<file path="src/rtl/pc_gen_pkg.sv">
// -----------------------------------------------------------------------------
// pc_gen_pkg
// Shared types and defaults for the fetch program-counter generator.
//   state_t        : front-end run state (IDLE / RUN / HALT)
//   redir_class_t  : kind of redirect held or requested (NONE/JMP/BR/EXC/ERET)
//   cls_rank()     : priority class of a redirect kind; EXC and ERET share the
//                    top class, so a pending one of either is never displaced
//                    by the other.
// -----------------------------------------------------------------------------
package pc_gen_pkg;

    localparam int          DEF_XLEN      = 32;
    localparam logic [31:0] DEF_RESET_VEC = 32'h0040_0000;
    localparam logic [31:0] DEF_EXC_VEC   = 32'h0040_0004;
    localparam int          DEF_INC       = 4;

    typedef enum logic [1:0] {
        IDLE,
        RUN,
        HALT
    } state_t;

    typedef enum logic [2:0] {
        NONE,
        JMP,
        BR,
        EXC,
        ERET
    } redir_class_t;

    function automatic logic [1:0] cls_rank(input redir_class_t cls);
        case (cls)
            NONE:    cls_rank = 2'd0;
            JMP:     cls_rank = 2'd1;
            BR:      cls_rank = 2'd2;
            default: cls_rank = 2'd3;
        endcase
    endfunction

endpackage

</file>
<file path="src/rtl/pc_gen_if.sv">
// -----------------------------------------------------------------------------
// pc_gen_if
// Control/redirect bus between the pipeline and the fetch PC generator.
//   master : pipeline side -- drives ena/stall and the redirect requests,
//            observes the PC outputs.
//   slave  : pc_gen side.
// Signals:
//   ena, stall                       run enable / hazard hold
//   jmp_req/jmp_target               ID-stage jump
//   br_req/br_target                 EX-stage taken branch
//   exc_req/exc_epc, eret_req        exception entry / return
//   pc_out, pc_valid, pc_plus_inc    fetch address, liveness, address + INC
//   epc_out, redir_pending           saved exception PC, latched redirect flag
// -----------------------------------------------------------------------------
interface pc_gen_if
    import pc_gen_pkg::*;
#(
    parameter int XLEN = DEF_XLEN
);
    logic            ena;
    logic            stall;
    logic            jmp_req;
    logic [XLEN-1:0] jmp_target;
    logic            br_req;
    logic [XLEN-1:0] br_target;
    logic            exc_req;
    logic [XLEN-1:0] exc_epc;
    logic            eret_req;
    logic [XLEN-1:0] pc_out;
    logic            pc_valid;
    logic [XLEN-1:0] pc_plus_inc;
    logic [XLEN-1:0] epc_out;
    logic            redir_pending;

    modport master (
        output ena, stall, jmp_req, jmp_target, br_req, br_target,
               exc_req, exc_epc, eret_req,
        input  pc_out, pc_valid, pc_plus_inc, epc_out, redir_pending
    );

    modport slave (
        input  ena, stall, jmp_req, jmp_target, br_req, br_target,
               exc_req, exc_epc, eret_req,
        output pc_out, pc_valid, pc_plus_inc, epc_out, redir_pending
    );
endinterface

</file>
<file path="src/rtl/pc_gen_redir_arb.sv">
// -----------------------------------------------------------------------------
// pc_gen_redir_arb
// Combinational redirect picker. First selects the strongest new request
// (exc > eret > br > jmp), then compares it against the pending redirect:
// the new one wins only with a strictly higher class. The same result serves
// both as the PC target on an apply edge and as the next pending value on a
// capture edge, since "older wins ties" is the rule in both cases.
// All candidate targets are word-aligned (bits [1:0] cleared).
// Ports:
//   pend_cls/pend_tgt         currently latched redirect
//   *_req/*_tgt               new requests this cycle
//   win_cls/win_tgt           chosen redirect (NONE if nothing)
//   win_new                   chosen redirect came from a new request
// -----------------------------------------------------------------------------
module pc_gen_redir_arb
    import pc_gen_pkg::*;
#(
    parameter int XLEN = DEF_XLEN
) (
    input  redir_class_t    pend_cls,
    input  logic [XLEN-1:0] pend_tgt,
    input  logic            exc_req,
    input  logic [XLEN-1:0] exc_tgt,
    input  logic            eret_req,
    input  logic [XLEN-1:0] eret_tgt,
    input  logic            br_req,
    input  logic [XLEN-1:0] br_tgt,
    input  logic            jmp_req,
    input  logic [XLEN-1:0] jmp_tgt,
    output redir_class_t    win_cls,
    output logic [XLEN-1:0] win_tgt,
    output logic            win_new
);
    localparam int NCAND = 4;

    // Index 0 is the highest priority candidate.
    logic [NCAND-1:0] req;
    logic [NCAND-1:0] hit;
    logic [XLEN-1:0]  raw_tgt [NCAND];
    logic [XLEN-1:0]  al_tgt  [NCAND];
    redir_class_t     cand_cls [NCAND];
    redir_class_t     new_cls;
    logic [XLEN-1:0]  new_tgt;

    assign req         = {jmp_req, br_req, eret_req, exc_req};
    assign raw_tgt[0]  = exc_tgt;
    assign raw_tgt[1]  = eret_tgt;
    assign raw_tgt[2]  = br_tgt;
    assign raw_tgt[3]  = jmp_tgt;
    assign cand_cls[0] = EXC;
    assign cand_cls[1] = ERET;
    assign cand_cls[2] = BR;
    assign cand_cls[3] = JMP;

    generate
        for (genvar gi = 0; gi < NCAND; gi++) begin : g_cand
            assign al_tgt[gi] = {raw_tgt[gi][XLEN-1:2], 2'b00};
            if (gi == 0) begin : g_top
                assign hit[gi] = req[gi];
            end else begin : g_rest
                assign hit[gi] = req[gi] & ~(|req[gi-1:0]);
            end
        end
    endgenerate

    always_comb begin
        new_cls = NONE;
        new_tgt = '0;
        for (int i = 0; i < NCAND; i++) begin
            if (hit[i]) begin
                new_cls = cand_cls[i];
                new_tgt = al_tgt[i];
            end
        end
    end

    always_comb begin
        win_cls = pend_cls;
        win_tgt = pend_tgt;
        win_new = 1'b0;
        if (cls_rank(new_cls) > cls_rank(pend_cls)) begin
            win_cls = new_cls;
            win_tgt = new_tgt;
            win_new = 1'b1;
        end
    end
endmodule

</file>
<file path="src/rtl/pc_gen.sv">
// -----------------------------------------------------------------------------
// pc_gen
// Fetch program-counter generator. Holds the fetch PC, advances it by INC
// each running cycle, and applies jump/branch/exception redirects. Any
// redirect that cannot be applied on its edge (stall, halted, idle) is
// latched and applied on the first running, unstalled edge.
// Ports:
//   clk  rising-edge clock
//   rst  asynchronous active-high reset
//   bus  pc_gen_if.slave (requests in, pc_out/pc_valid/pc_plus_inc/
//        epc_out/redir_pending out)
// Build option:
//   PC_GEN_EPC_EN  when defined, exc_req jumps to EXC_VEC and saves exc_epc,
//                  eret_req returns to the saved EPC. When undefined these
//                  inputs are ignored and epc_out reads 0.
// -----------------------------------------------------------------------------
module pc_gen
    import pc_gen_pkg::*;
#(
    parameter int              XLEN      = DEF_XLEN,
    parameter logic [XLEN-1:0] RESET_VEC = XLEN'(DEF_RESET_VEC),
    parameter logic [XLEN-1:0] EXC_VEC   = XLEN'(DEF_EXC_VEC),
    parameter int              INC       = DEF_INC
) (
    input  logic    clk,
    input  logic    rst,
    pc_gen_if.slave bus
);
    state_t          state_reg, state_next;
    logic [XLEN-1:0] pc_reg, pc_next;
    redir_class_t    pend_cls_reg, pend_cls_next;
    logic [XLEN-1:0] pend_tgt_reg, pend_tgt_next;
    logic [XLEN-1:0] pc_plus;
    redir_class_t    win_cls;
    logic [XLEN-1:0] win_tgt;
    logic            win_new;
    logic            exc_in;
    logic            eret_in;
    logic [XLEN-1:0] eret_tgt;
    logic            apply;

`ifdef PC_GEN_EPC_EN
    logic [XLEN-1:0] epc_reg, epc_next;

    assign exc_in   = bus.exc_req;
    assign eret_in  = bus.eret_req;
    assign eret_tgt = epc_reg;

    // EPC is saved whenever a new exception becomes the chosen redirect,
    // whether it is applied now or latched as pending.
    always_comb begin
        epc_next = epc_reg;
        if (win_new && (win_cls == EXC)) begin
            epc_next = bus.exc_epc;
        end
    end

    always_ff @(posedge clk or posedge rst) begin
        if (rst) begin
            epc_reg <= '0;
        end else begin
            epc_reg <= epc_next;
        end
    end

    assign bus.epc_out = epc_reg;
`else
    logic unused_epc_ports;

    assign exc_in           = 1'b0;
    assign eret_in          = 1'b0;
    assign eret_tgt         = '0;
    assign unused_epc_ports = ^{bus.exc_req, bus.exc_epc, bus.eret_req, win_new};
    assign bus.epc_out      = '0;
`endif

    assign pc_plus = pc_reg + XLEN'(INC);

    pc_gen_redir_arb #(.XLEN(XLEN)) u_arb (
        .pend_cls (pend_cls_reg),
        .pend_tgt (pend_tgt_reg),
        .exc_req  (exc_in),
        .exc_tgt  (EXC_VEC),
        .eret_req (eret_in),
        .eret_tgt (eret_tgt),
        .br_req   (bus.br_req),
        .br_tgt   (bus.br_target),
        .jmp_req  (bus.jmp_req),
        .jmp_tgt  (bus.jmp_target),
        .win_cls  (win_cls),
        .win_tgt  (win_tgt),
        .win_new  (win_new)
    );

    always_ff @(posedge clk or posedge rst) begin
        if (rst) begin
            state_reg    <= IDLE;
            pc_reg       <= RESET_VEC;
            pend_cls_reg <= NONE;
            pend_tgt_reg <= '0;
        end else begin
            state_reg    <= state_next;
            pc_reg       <= pc_next;
            pend_cls_reg <= pend_cls_next;
            pend_tgt_reg <= pend_tgt_next;
        end
    end

    // The PC only moves on an edge that starts in RUN with ena=1 and
    // stall=0; entering RUN (from IDLE or HALT) never advances it.
    always_comb begin
        state_next    = state_reg;
        pc_next       = pc_reg;
        pend_cls_next = pend_cls_reg;
        pend_tgt_next = pend_tgt_reg;
        apply         = 1'b0;

        case (state_reg)
            IDLE:    if (bus.ena) state_next = RUN;
            RUN: begin
                if (!bus.ena) begin
                    state_next = HALT;
                end else if (!bus.stall) begin
                    apply = 1'b1;
                end
            end
            HALT:    if (bus.ena) state_next = RUN;
            default: state_next = IDLE;
        endcase

        if (apply) begin
            pend_cls_next = NONE;
            pend_tgt_next = '0;
            pc_next       = (win_cls != NONE) ? win_tgt : pc_plus;
        end else begin
            pend_cls_next = win_cls;
            pend_tgt_next = win_tgt;
        end
    end

    assign bus.pc_out        = pc_reg;
    assign bus.pc_valid      = (state_reg == RUN);
    assign bus.pc_plus_inc   = pc_plus;
    assign bus.redir_pending = (pend_cls_reg != NONE);
endmodule

</file>
<file path="src/flat_wrapper.sv">
// flat-port wrapper written by rule: the top's interface ports become plain ports
module pc_gen_flat import pc_gen_pkg::*;
#(
    parameter int              XLEN      = DEF_XLEN,
    parameter logic [XLEN-1:0] RESET_VEC = XLEN'(DEF_RESET_VEC),
    parameter logic [XLEN-1:0] EXC_VEC   = XLEN'(DEF_EXC_VEC),
    parameter int              INC       = DEF_INC
)
  (clk, rst, bus_ena, bus_stall, bus_jmp_req, bus_jmp_target, bus_br_req, bus_br_target, bus_exc_req, bus_exc_epc, bus_eret_req, bus_pc_out, bus_pc_valid, bus_pc_plus_inc, bus_epc_out, bus_redir_pending);
  pc_gen_if #(.XLEN(XLEN)) bus_i ();
  input  logic clk;
  input  logic rst;
  input wire logic [$bits(bus_i.ena)-1:0] bus_ena;
  input wire logic [$bits(bus_i.stall)-1:0] bus_stall;
  input wire logic [$bits(bus_i.jmp_req)-1:0] bus_jmp_req;
  input wire logic [$bits(bus_i.jmp_target)-1:0] bus_jmp_target;
  input wire logic [$bits(bus_i.br_req)-1:0] bus_br_req;
  input wire logic [$bits(bus_i.br_target)-1:0] bus_br_target;
  input wire logic [$bits(bus_i.exc_req)-1:0] bus_exc_req;
  input wire logic [$bits(bus_i.exc_epc)-1:0] bus_exc_epc;
  input wire logic [$bits(bus_i.eret_req)-1:0] bus_eret_req;
  output wire logic [$bits(bus_i.pc_out)-1:0] bus_pc_out;
  output wire logic [$bits(bus_i.pc_valid)-1:0] bus_pc_valid;
  output wire logic [$bits(bus_i.pc_plus_inc)-1:0] bus_pc_plus_inc;
  output wire logic [$bits(bus_i.epc_out)-1:0] bus_epc_out;
  output wire logic [$bits(bus_i.redir_pending)-1:0] bus_redir_pending;
  assign bus_i.ena = bus_ena;
  assign bus_i.stall = bus_stall;
  assign bus_i.jmp_req = bus_jmp_req;
  assign bus_i.jmp_target = bus_jmp_target;
  assign bus_i.br_req = bus_br_req;
  assign bus_i.br_target = bus_br_target;
  assign bus_i.exc_req = bus_exc_req;
  assign bus_i.exc_epc = bus_exc_epc;
  assign bus_i.eret_req = bus_eret_req;
  assign bus_pc_out = bus_i.pc_out;
  assign bus_pc_valid = bus_i.pc_valid;
  assign bus_pc_plus_inc = bus_i.pc_plus_inc;
  assign bus_epc_out = bus_i.epc_out;
  assign bus_redir_pending = bus_i.redir_pending;
  pc_gen #(.XLEN(XLEN), .RESET_VEC(RESET_VEC), .EXC_VEC(EXC_VEC), .INC(INC)) u_core (.clk(clk), .rst(rst), .bus(bus_i));
endmodule
</file>
<file path="config.mk">
export PLATFORM = ihp-sg13g2
export DESIGN_NAME = pc_gen_flat
export DESIGN_NICKNAME = d
export VERILOG_FILES = /design/src/rtl/pc_gen_pkg.sv /design/src/rtl/pc_gen_if.sv /design/src/rtl/pc_gen_redir_arb.sv /design/src/rtl/pc_gen.sv /design/src/flat_wrapper.sv
export SDC_FILE = /design/constraint.sdc
export NUM_CORES = 1
export LEC_CHECK = 0
export BUFFER_PORTS_ARGS = -buffer_cell sg13g2_buf_2
export CORE_UTILIZATION = 51
export CTS_CLUSTER_DIAMETER = 60
export CTS_CLUSTER_SIZE = 6
export DETAILED_ROUTE_END_ITERATION = 8
export PLACE_DENSITY = 0.83
export SLEW_MARGIN = 10
export SYNTH_ARGS = -nofsm -noshare
export SYNTH_HDL_FRONTEND = slang
export SYNTH_SLANG_ARGS = --single-unit
</file>
<file path="constraint.sdc">
create_clock -name clk -period 2 [get_ports clk]
set_input_delay 0.4 -clock clk [delete_from_list [all_inputs] [get_ports clk]]
set_output_delay 0.4 -clock clk [all_outputs]
set_load 0.005 [all_outputs]
</file>
==> results.py, run 1 <==
metrics = {
    "status": {
        "status": "finished, violations left",
        "violations": "max-fanout violations",
    },
    "cts": {
        "insertion_delay_ns": 0.34,
        "cts.sink_count": 69,
        "clk_root_buffer_cell": "buf_4",
        "clockBufferDepth": 2,
        "clk_pin_slew_ns": 0.03,
        "cts_tree": "done",
        "cts_buffers": 17,
        "ctsHtreeMaxLevel": 4,
    },
    "timing": {
        "worstMarginPinSlew_ns": 0.3231,
        "fmax_ghz": 0.5058,
        "slew_headroom_pct": 87.11,
        "setup_viol": 0,
        "slew_viol_final": 0,
        "timing.final.ws_setup_ns": 0.02281,
        "finClkSkew_ns": 0.004932,
        "hold_viol": 0,
        "fin_crit_sh_pct": 98.86,
        "drv_fanout": 1,
        "final.min_clock_period_ns": 1.977,
        "grt_setup_unrepaired": "true",
        "hold_ws_ns": 0.1999,
    },
    "global_routing": {
        "grt.total_usage_pct": 10.31,
        "grt_pass1_vias": 4687,
        "grt_max_degree": 17,
        "grt_pass1_wl_mm": 30.99,
        "overflow": 0,
        "antenna_found_initial": 0,
    },
    "synth": {
        "synth-seq-cells": 69,
        "ys_warn_count": 1,
        "yosysSeqAreaShare_pct": 41.16,
        "synth_compound_area_share_pct": 11.81,
        "netlist_instances": 574,
        "synth_comb_area_leader": "simple AND/OR/NAND/NOR gates",
        "syn_area_um2": 8214,
        "dominantRegCellSynth": "dfrbpq_1",
        "syn_area_per_cell_um2": 14.31,
        "synth.area.mux_share_pct": 3.756,
        "synth-xor-area-share_pct": 5.302,
        "ys_types": 33,
        "synth-simple-area-share_pct": 26.22,
    },
    "power": {
        "peakVddDrop_mv": 8.880,
        "power_density_nw_per_um2": 518.9,
        "switching_share_pct": 26.53,
        "p_int_uw": 3843,
        "seq_power_share_pct": 53.4,
        "pwr-share-clk_pct": 19.4,
        "netSwitchingPower_uw": 1388,
        "power_frac_comb_pct": 27.1,
        "p_leak_uw": 0.4209,
    },
    "worst_hold_path": {
        "min_path_cells": 2,
        "hold_path_class": "in -> reg",
        "worstHoldStart": "bus_ena",
        "min_to": "u_core.state_reg[1]",
    },
    "placement": {
        "pre_cts_ws_ns": 0.2242,
        "dp_hpwl_mm": 16.38,
        "dpl_cell_area_um2": 9449,
        "dp_cells": 724,
        "gp_congestion": 0.5694,
        "portBuffers": 131,
    },
    "critical_path": {
        "end_kind": "output pin",
        "slowest_delay_ns": 0.28,
        "r2r_cells": 11,
        "cp_top_family": "simple AND/OR/NAND/NOR gates",
        "path_class": "reg -> out",
        "r2r_setup_slack_ns": 0.42,
        "cp_max_fo": 5,
        "cp_data_required_time_ns": 1.60,
        "reg2reg_to": "u_core.bus.pc_out[30]",
        "cpMostUsedCell": "buf_2",
        "cp_cell_sequence": "buf_2 -> nand3_1 -> nor4_2 -> and4_2 -> nand2_1 -> xnor2_1 -> buf_2",
        "reg2reg_from": "u_core.bus.pc_out[5]",
        "crit_path_top_delay_cell": "and4_2",
        "start_kind": "flip-flop",
        "path_buf_inv": 2,
        "cp.arrival_ns": 1.58,
    },
    "finish": {
        "drive_gt1_share_pct": 23.34,
        "area_growth_pct": 22.73,
        "layout.cells.most_common": "buf_2",
        "final_cell_mix": "buf_2, buf_1, dfrbpq_1",
        "stdcell_area_um2": 10080,
        "nNetsFinal": 862,
        "diodes": 0,
        "instances_no_fill": 767,
    },
    "flow_run": {
        "maxCapViolCount": 0,
    },
    "floorplanning": {
        "tapCellCount": 0,
        "rows": 33,
        "io_pins": 202,
        "die-area_um2": 26210,
        "die_y_um": 161.9,
        "die_w_um": 161.9,
        "initial_core_util_pct": 52.16,
        "coreArea_um2": 15750,
    },
    "detailed_routing": {
        "post_drt_wl_per_cell_um": 26.78,
        "antenna_left": 0,
        "via_per_inst": 6.252,
        "drt_iter0_drc": 357,
        "firstDrtPassIters": 4,
        "drt-total-wl_mm": 20.54,
        "via_count": 4795,
        "drc": 0,
    },
}
-- worst register-to-register path: cells and delay by family (launching register included) --
| kind | cells | stage delay [ns] |
|---|---|---|
| buffers and inverters | 6 | 0.63 |
| DFF | 1 | 0.25 |
| and+or+nand+nor | 5 | 0.59 |
-- synth_stat cells, types with 14 or more instances --
cell,n,area share [%]
buf_1,77,6.8
dfrbpq_1,69,41
nand2_1,47,4.2
inv_1,39,2.6
nor2_1,39,3.4
o21ai_1,37,4.1
nand3_1,32,3.5
and2_1,29,3.2
a22oi_1,26,3.4
xnor2_1,25,4.4
nand4_1,23,3.0
a21oi_1,22,2.4
mux2_1,17,3.8
nor3_1,14,1.5
-- per-layer routing --
metal   GRT usage (%)  part of all wire, %  wire length (um)  vias to the layer above
Metal1              -                    -                 -                     2325
Metal3          15.87                   44              8947                      275
Metal2          26.01                   49             10060                     2193
Metal5              0                0.054                11                        -
Metal4         0.5883                  7.4              1523                        2
-- how the worst max path moves through the flow --
stage / from / end / slack (ns) / cells past startpoint
2_1_floorplan: rst / u_core.bus.pc_out[0] / 0.19 / 1
3_3_place_gp: u_core.bus.pc_out[6] / bus_pc_plus_inc[31] / 0.27 / 6
3_5_place_dp: u_core.bus.pc_out[6] / bus_pc_plus_inc[31] / 0.22 / 6
4_1_cts: u_core.bus.pc_out[10] / bus_pc_plus_inc[29] / 0.01 / 7
5_1_grt: u_core.bus.pc_out[20] / bus_pc_plus_inc[31] / -0.08 / 7
6_report: u_core.bus.pc_out[13] / bus_pc_plus_inc[29] / 0.02 / 7
-- stage by stage --
step | util (%) | TNS, ns | total power, uW
floorplan | - | 0 | 3570
global placement | 60.01 | 0 | 4118
detailed placement | 60.01 | 0 | 4183
CTS | 63.35 | 0 | 5196
global route | 64.02 | -0.2837 | 5489
finish | 64.02 | 0 | 5231
-- area by class of cell --
| class | instances | area [um2] |
|---|---|---|
| clock buffers | 17 | 391.9 |
| tie cells | 32 | 232.2 |
| flip-flops and latches | 69 | 3393 |
| fillers | 780 | 5666 |
| repair buffers | 223 | 1903 |
| multi-input cells | 376 | 3888 |
| clock inverters | 11 | 59.88 |
| inverters | 39 | 212.3 |
-- what timing repair did --
| action | CTS | global route |
|---|---|---|
| hold buffers | 0 | 0 |
| setup endpoints to repair | 9 | 21 |
| pin swaps | 5 | 13 |
| setup buffers | 7 | 8 |
| gates resized for setup | 2 | 16 |
-- logic make-up (layout without fill, tap and decap cells) --
group	after synthesis	in the layout
simple gates	233	233
xor+xnor	30	30
flops	69	69
mux	17	17
buf+inv	128	290
other cells	1	32
compound gates	96	96
-- power by group through the flow --
stage | logic (uW) | clock network [uW] | registers (uW)
after detailed placement | 1390 | 0 | 2790
after CTS | 1400 | 1020 | 2780
after global placement | 1350 | 0 | 2770
final | 1420 | 1020 | 2800
after floorplan | 888 | 0 | 2680
after global routing | 1570 | 1080 | 2840
Power figures use the tool's default switching activity.
==> inputs of run 2 (changes only) <==
CORE_MARGIN = 25   (was not set)
CORE_UTILIZATION = 30   (was 51)
PLACE_DENSITY = not set   (was 0.83)
RECOVER_POWER = 100   (was not set)
==> run 2 against run 1 <==
Net effect:
- the flow still finishes with violations (max-fanout violations)
- core utilization is 25 points lower
- clock power grew 69%
- flip-flop and latch count unchanged
- clock skew increased by 0.010 ns
- via count down 6.5%
- combinational power fell by 3%
- global-route usage decreased by 3.7 points
- wire length grew 13%
- critical path depth stayed put
- critical endpoint is now bus_pc_plus_inc[22]
- highest routed layer is now Metal4
==> results.py, run 2 (synthesis results as in run 1) <==
metrics = {
    "cts": {
        "postCtsHoldBufs": 0,
        "clk_pin_slew_ns": 0.03,
        "cts.sink_count": 69,
        "insertion_delay_ns": 0.30,
        "clk_root_buffer_cell": "buf_8",
        "clockBufferDepth": 2,
        "cts_tree": "done",
        "ctsHtreeMaxLevel": 4,
        "cts_buffers": 17,
    },
    "critical_path": {
        "r2r_setup_slack_ns": 0.54,
        "cp_max_fo": 6,
        "reg2reg_to": "u_core.bus.pc_out[30]",
        "cp-endpoint": "bus_pc_plus_inc[22]",
        "crit_cells": 7,
        "path_buf_inv": 3,
        "cp_cell_sequence": "nand4_1 -> buf_2 -> nor3_2 -> buf_2 -> nand4_1 -> xnor2_1 -> buf_2",
        "r2r_cells": 9,
        "slowest_delay_ns": 0.24,
        "reg2reg_from": "u_core.bus.pc_out[5]",
        "path_class": "reg -> out",
        "cp.arrival_ns": 1.53,
        "end_kind": "output pin",
        "start_kind": "flip-flop",
        "cpMostUsedCell": "buf_2",
        "critical_path.startpoint": "u_core.bus.pc_out[5]",
        "crit_path_top_delay_cell": "dfrbpq_1",
        "cp_data_required_time_ns": 1.60,
        "cp_top_family": "simple AND/OR/NAND/NOR gates",
    },
    "status": {
        "violations": "max-fanout violations",
        "status": "finished, violations left",
    },
    "timing": {
        "final.min_clock_period_ns": 1.928,
        "setup_viol": 0,
        "hold_viol": 0,
        "slew_headroom_pct": 84.29,
        "grt_setup_unrepaired": "true",
        "drv_fanout": 1,
        "finClkSkew_ns": 0.01529,
        "fin_crit_sh_pct": 96.41,
        "timing.final.ws_setup_ns": 0.07190,
        "fmax_ghz": 0.5186,
        "worstMarginPinSlew_ns": 0.3939,
        "fin_setup_tns_ns": 0,
        "slew_viol_final": 0,
    },
    "worst_hold_path": {
        "hold_path_class": "in -> reg",
    },
    "flow_run": {
        "maxCapViolCount": 0,
    },
    "finish": {
        "nNetsFinal": 873,
        "multi_input_area_um2": 3912,
        "diodes": 0,
        "drive_gt1_share_pct": 19.79,
        "layout.cells.most_common": "buf_1",
        "final_cell_mix": "buf_1, buf_2, dfrbpq_1",
        "instances_no_fill": 778,
        "area_growth_pct": 27.63,
        "ff_latch_area_um2": 3397,
        "fillers": 1749,
        "final_core_util_pct": 39.18,
    },
    "power": {
        "p_total_uw": 5900,
        "power_density_nw_per_um2": 562.8,
        "peakVddDrop_mv": 6.080,
        "p_leak_uw": 1.067,
    },
    "global_routing": {
        "antenna_found_initial": 0,
        "grt_pass1_wl_mm": 33.89,
        "grt_max_degree": 17,
        "grt.total_usage_pct": 6.605,
        "overflow": 0,
        "grt_pass1_vias": 4696,
    },
    "detailed_routing": {
        "via_count": 4484,
        "antenna_left": 0,
        "firstDrtPassIters": 4,
        "post_drt_wl_per_cell_um": 29.94,
        "drc": 0,
        "drt-total-wl_mm": 23.29,
        "drt_iter0_drc": 203,
        "via_per_inst": 5.763,
    },
    "floorplanning": {
        "rows": 43,
        "tapCellCount": 0,
        "initial_core_util_pct": 30.69,
        "io_pins": 202,
        "die_y_um": 215.5,
        "die-area_um2": 46430,
        "coreArea_um2": 26760,
        "die_w_um": 215.5,
    },
    "placement": {
        "dp_cells": 728,
        "dp_hpwl_mm": 19.14,
        "portBuffers": 131,
        "pre_cts_ws_ns": 0.2259,
        "gp_congestion": 0.5520,
    },
}
==> run 2: worst min path at each step <==
| stage | startpoint | slack (ns) | depth (start not counted) | to |
|---|---|---|---|---|
| finish | bus_ena | 0.24 | 2 | u_core.state_reg[1] |
| global route | bus_ena | 0.20 | 2 | u_core.state_reg[1] |
| CTS | bus_ena | 0.22 | 2 | u_core.state_reg[1] |
| detailed placement | u_core.pend_tgt_reg[1] | 0.27 | 1 | u_core.pend_tgt_reg[1] |
| global placement | u_core.pend_tgt_reg[1] | 0.27 | 1 | u_core.pend_tgt_reg[1] |
| floorplan | u_core.pend_tgt_reg[0] | 0.26 | 1 | u_core.pend_tgt_reg[0] |
==> run 2: layer usage <==
layer / global-route usage (%) / up-vias / wire length (um)
Metal2: 15.48 / 2039 / 11590
Metal5: 0 / - / 0
Metal1: - / 2358 / -
Metal4: 0 / 0 / 606
Metal3: 11.35 / 87 / 11090
==> run 2: final cells by class <==
class / instances / share of cell area [%]
Sequential cell: 69 / 32.40
Clock buffer: 17 / 7.148
Clock inverter: 11 / 0.5711
Inverter: 39 / 2.025
Tie cell: 32 / 2.215
Timing Repair Buffer: 234 / 18.33
Multi-Input combinational cell: 376 / 37.31
==> run 2: stage by stage <==
stage          instance area (um2)  hold WS [ns]
3_5_place_dp                  9473        0.2715
4_1_cts                      10370        0.2198
6_report                     10480        0.2374
3_3_place_gp                  9473        0.2683
5_1_grt                      10480        0.1975
2_1_floorplan                 8439        0.2588
==> run 2: power breakdown <==
group	internal (uW)	total [uW]	switching [uW]
clock	1210	1720	510
combinational	670	1380	709
sequential	2520	2800	282
total	4400	5900	1500
==> run 2: repair_timing <==
item / CTS / global route
endpoints found under the hold margin: 0 / 0
setup buffers: 9 / 14
resized for setup: 1 / 21
setup endpoints to repair: 12 / 20
pin swaps: 6 / 13
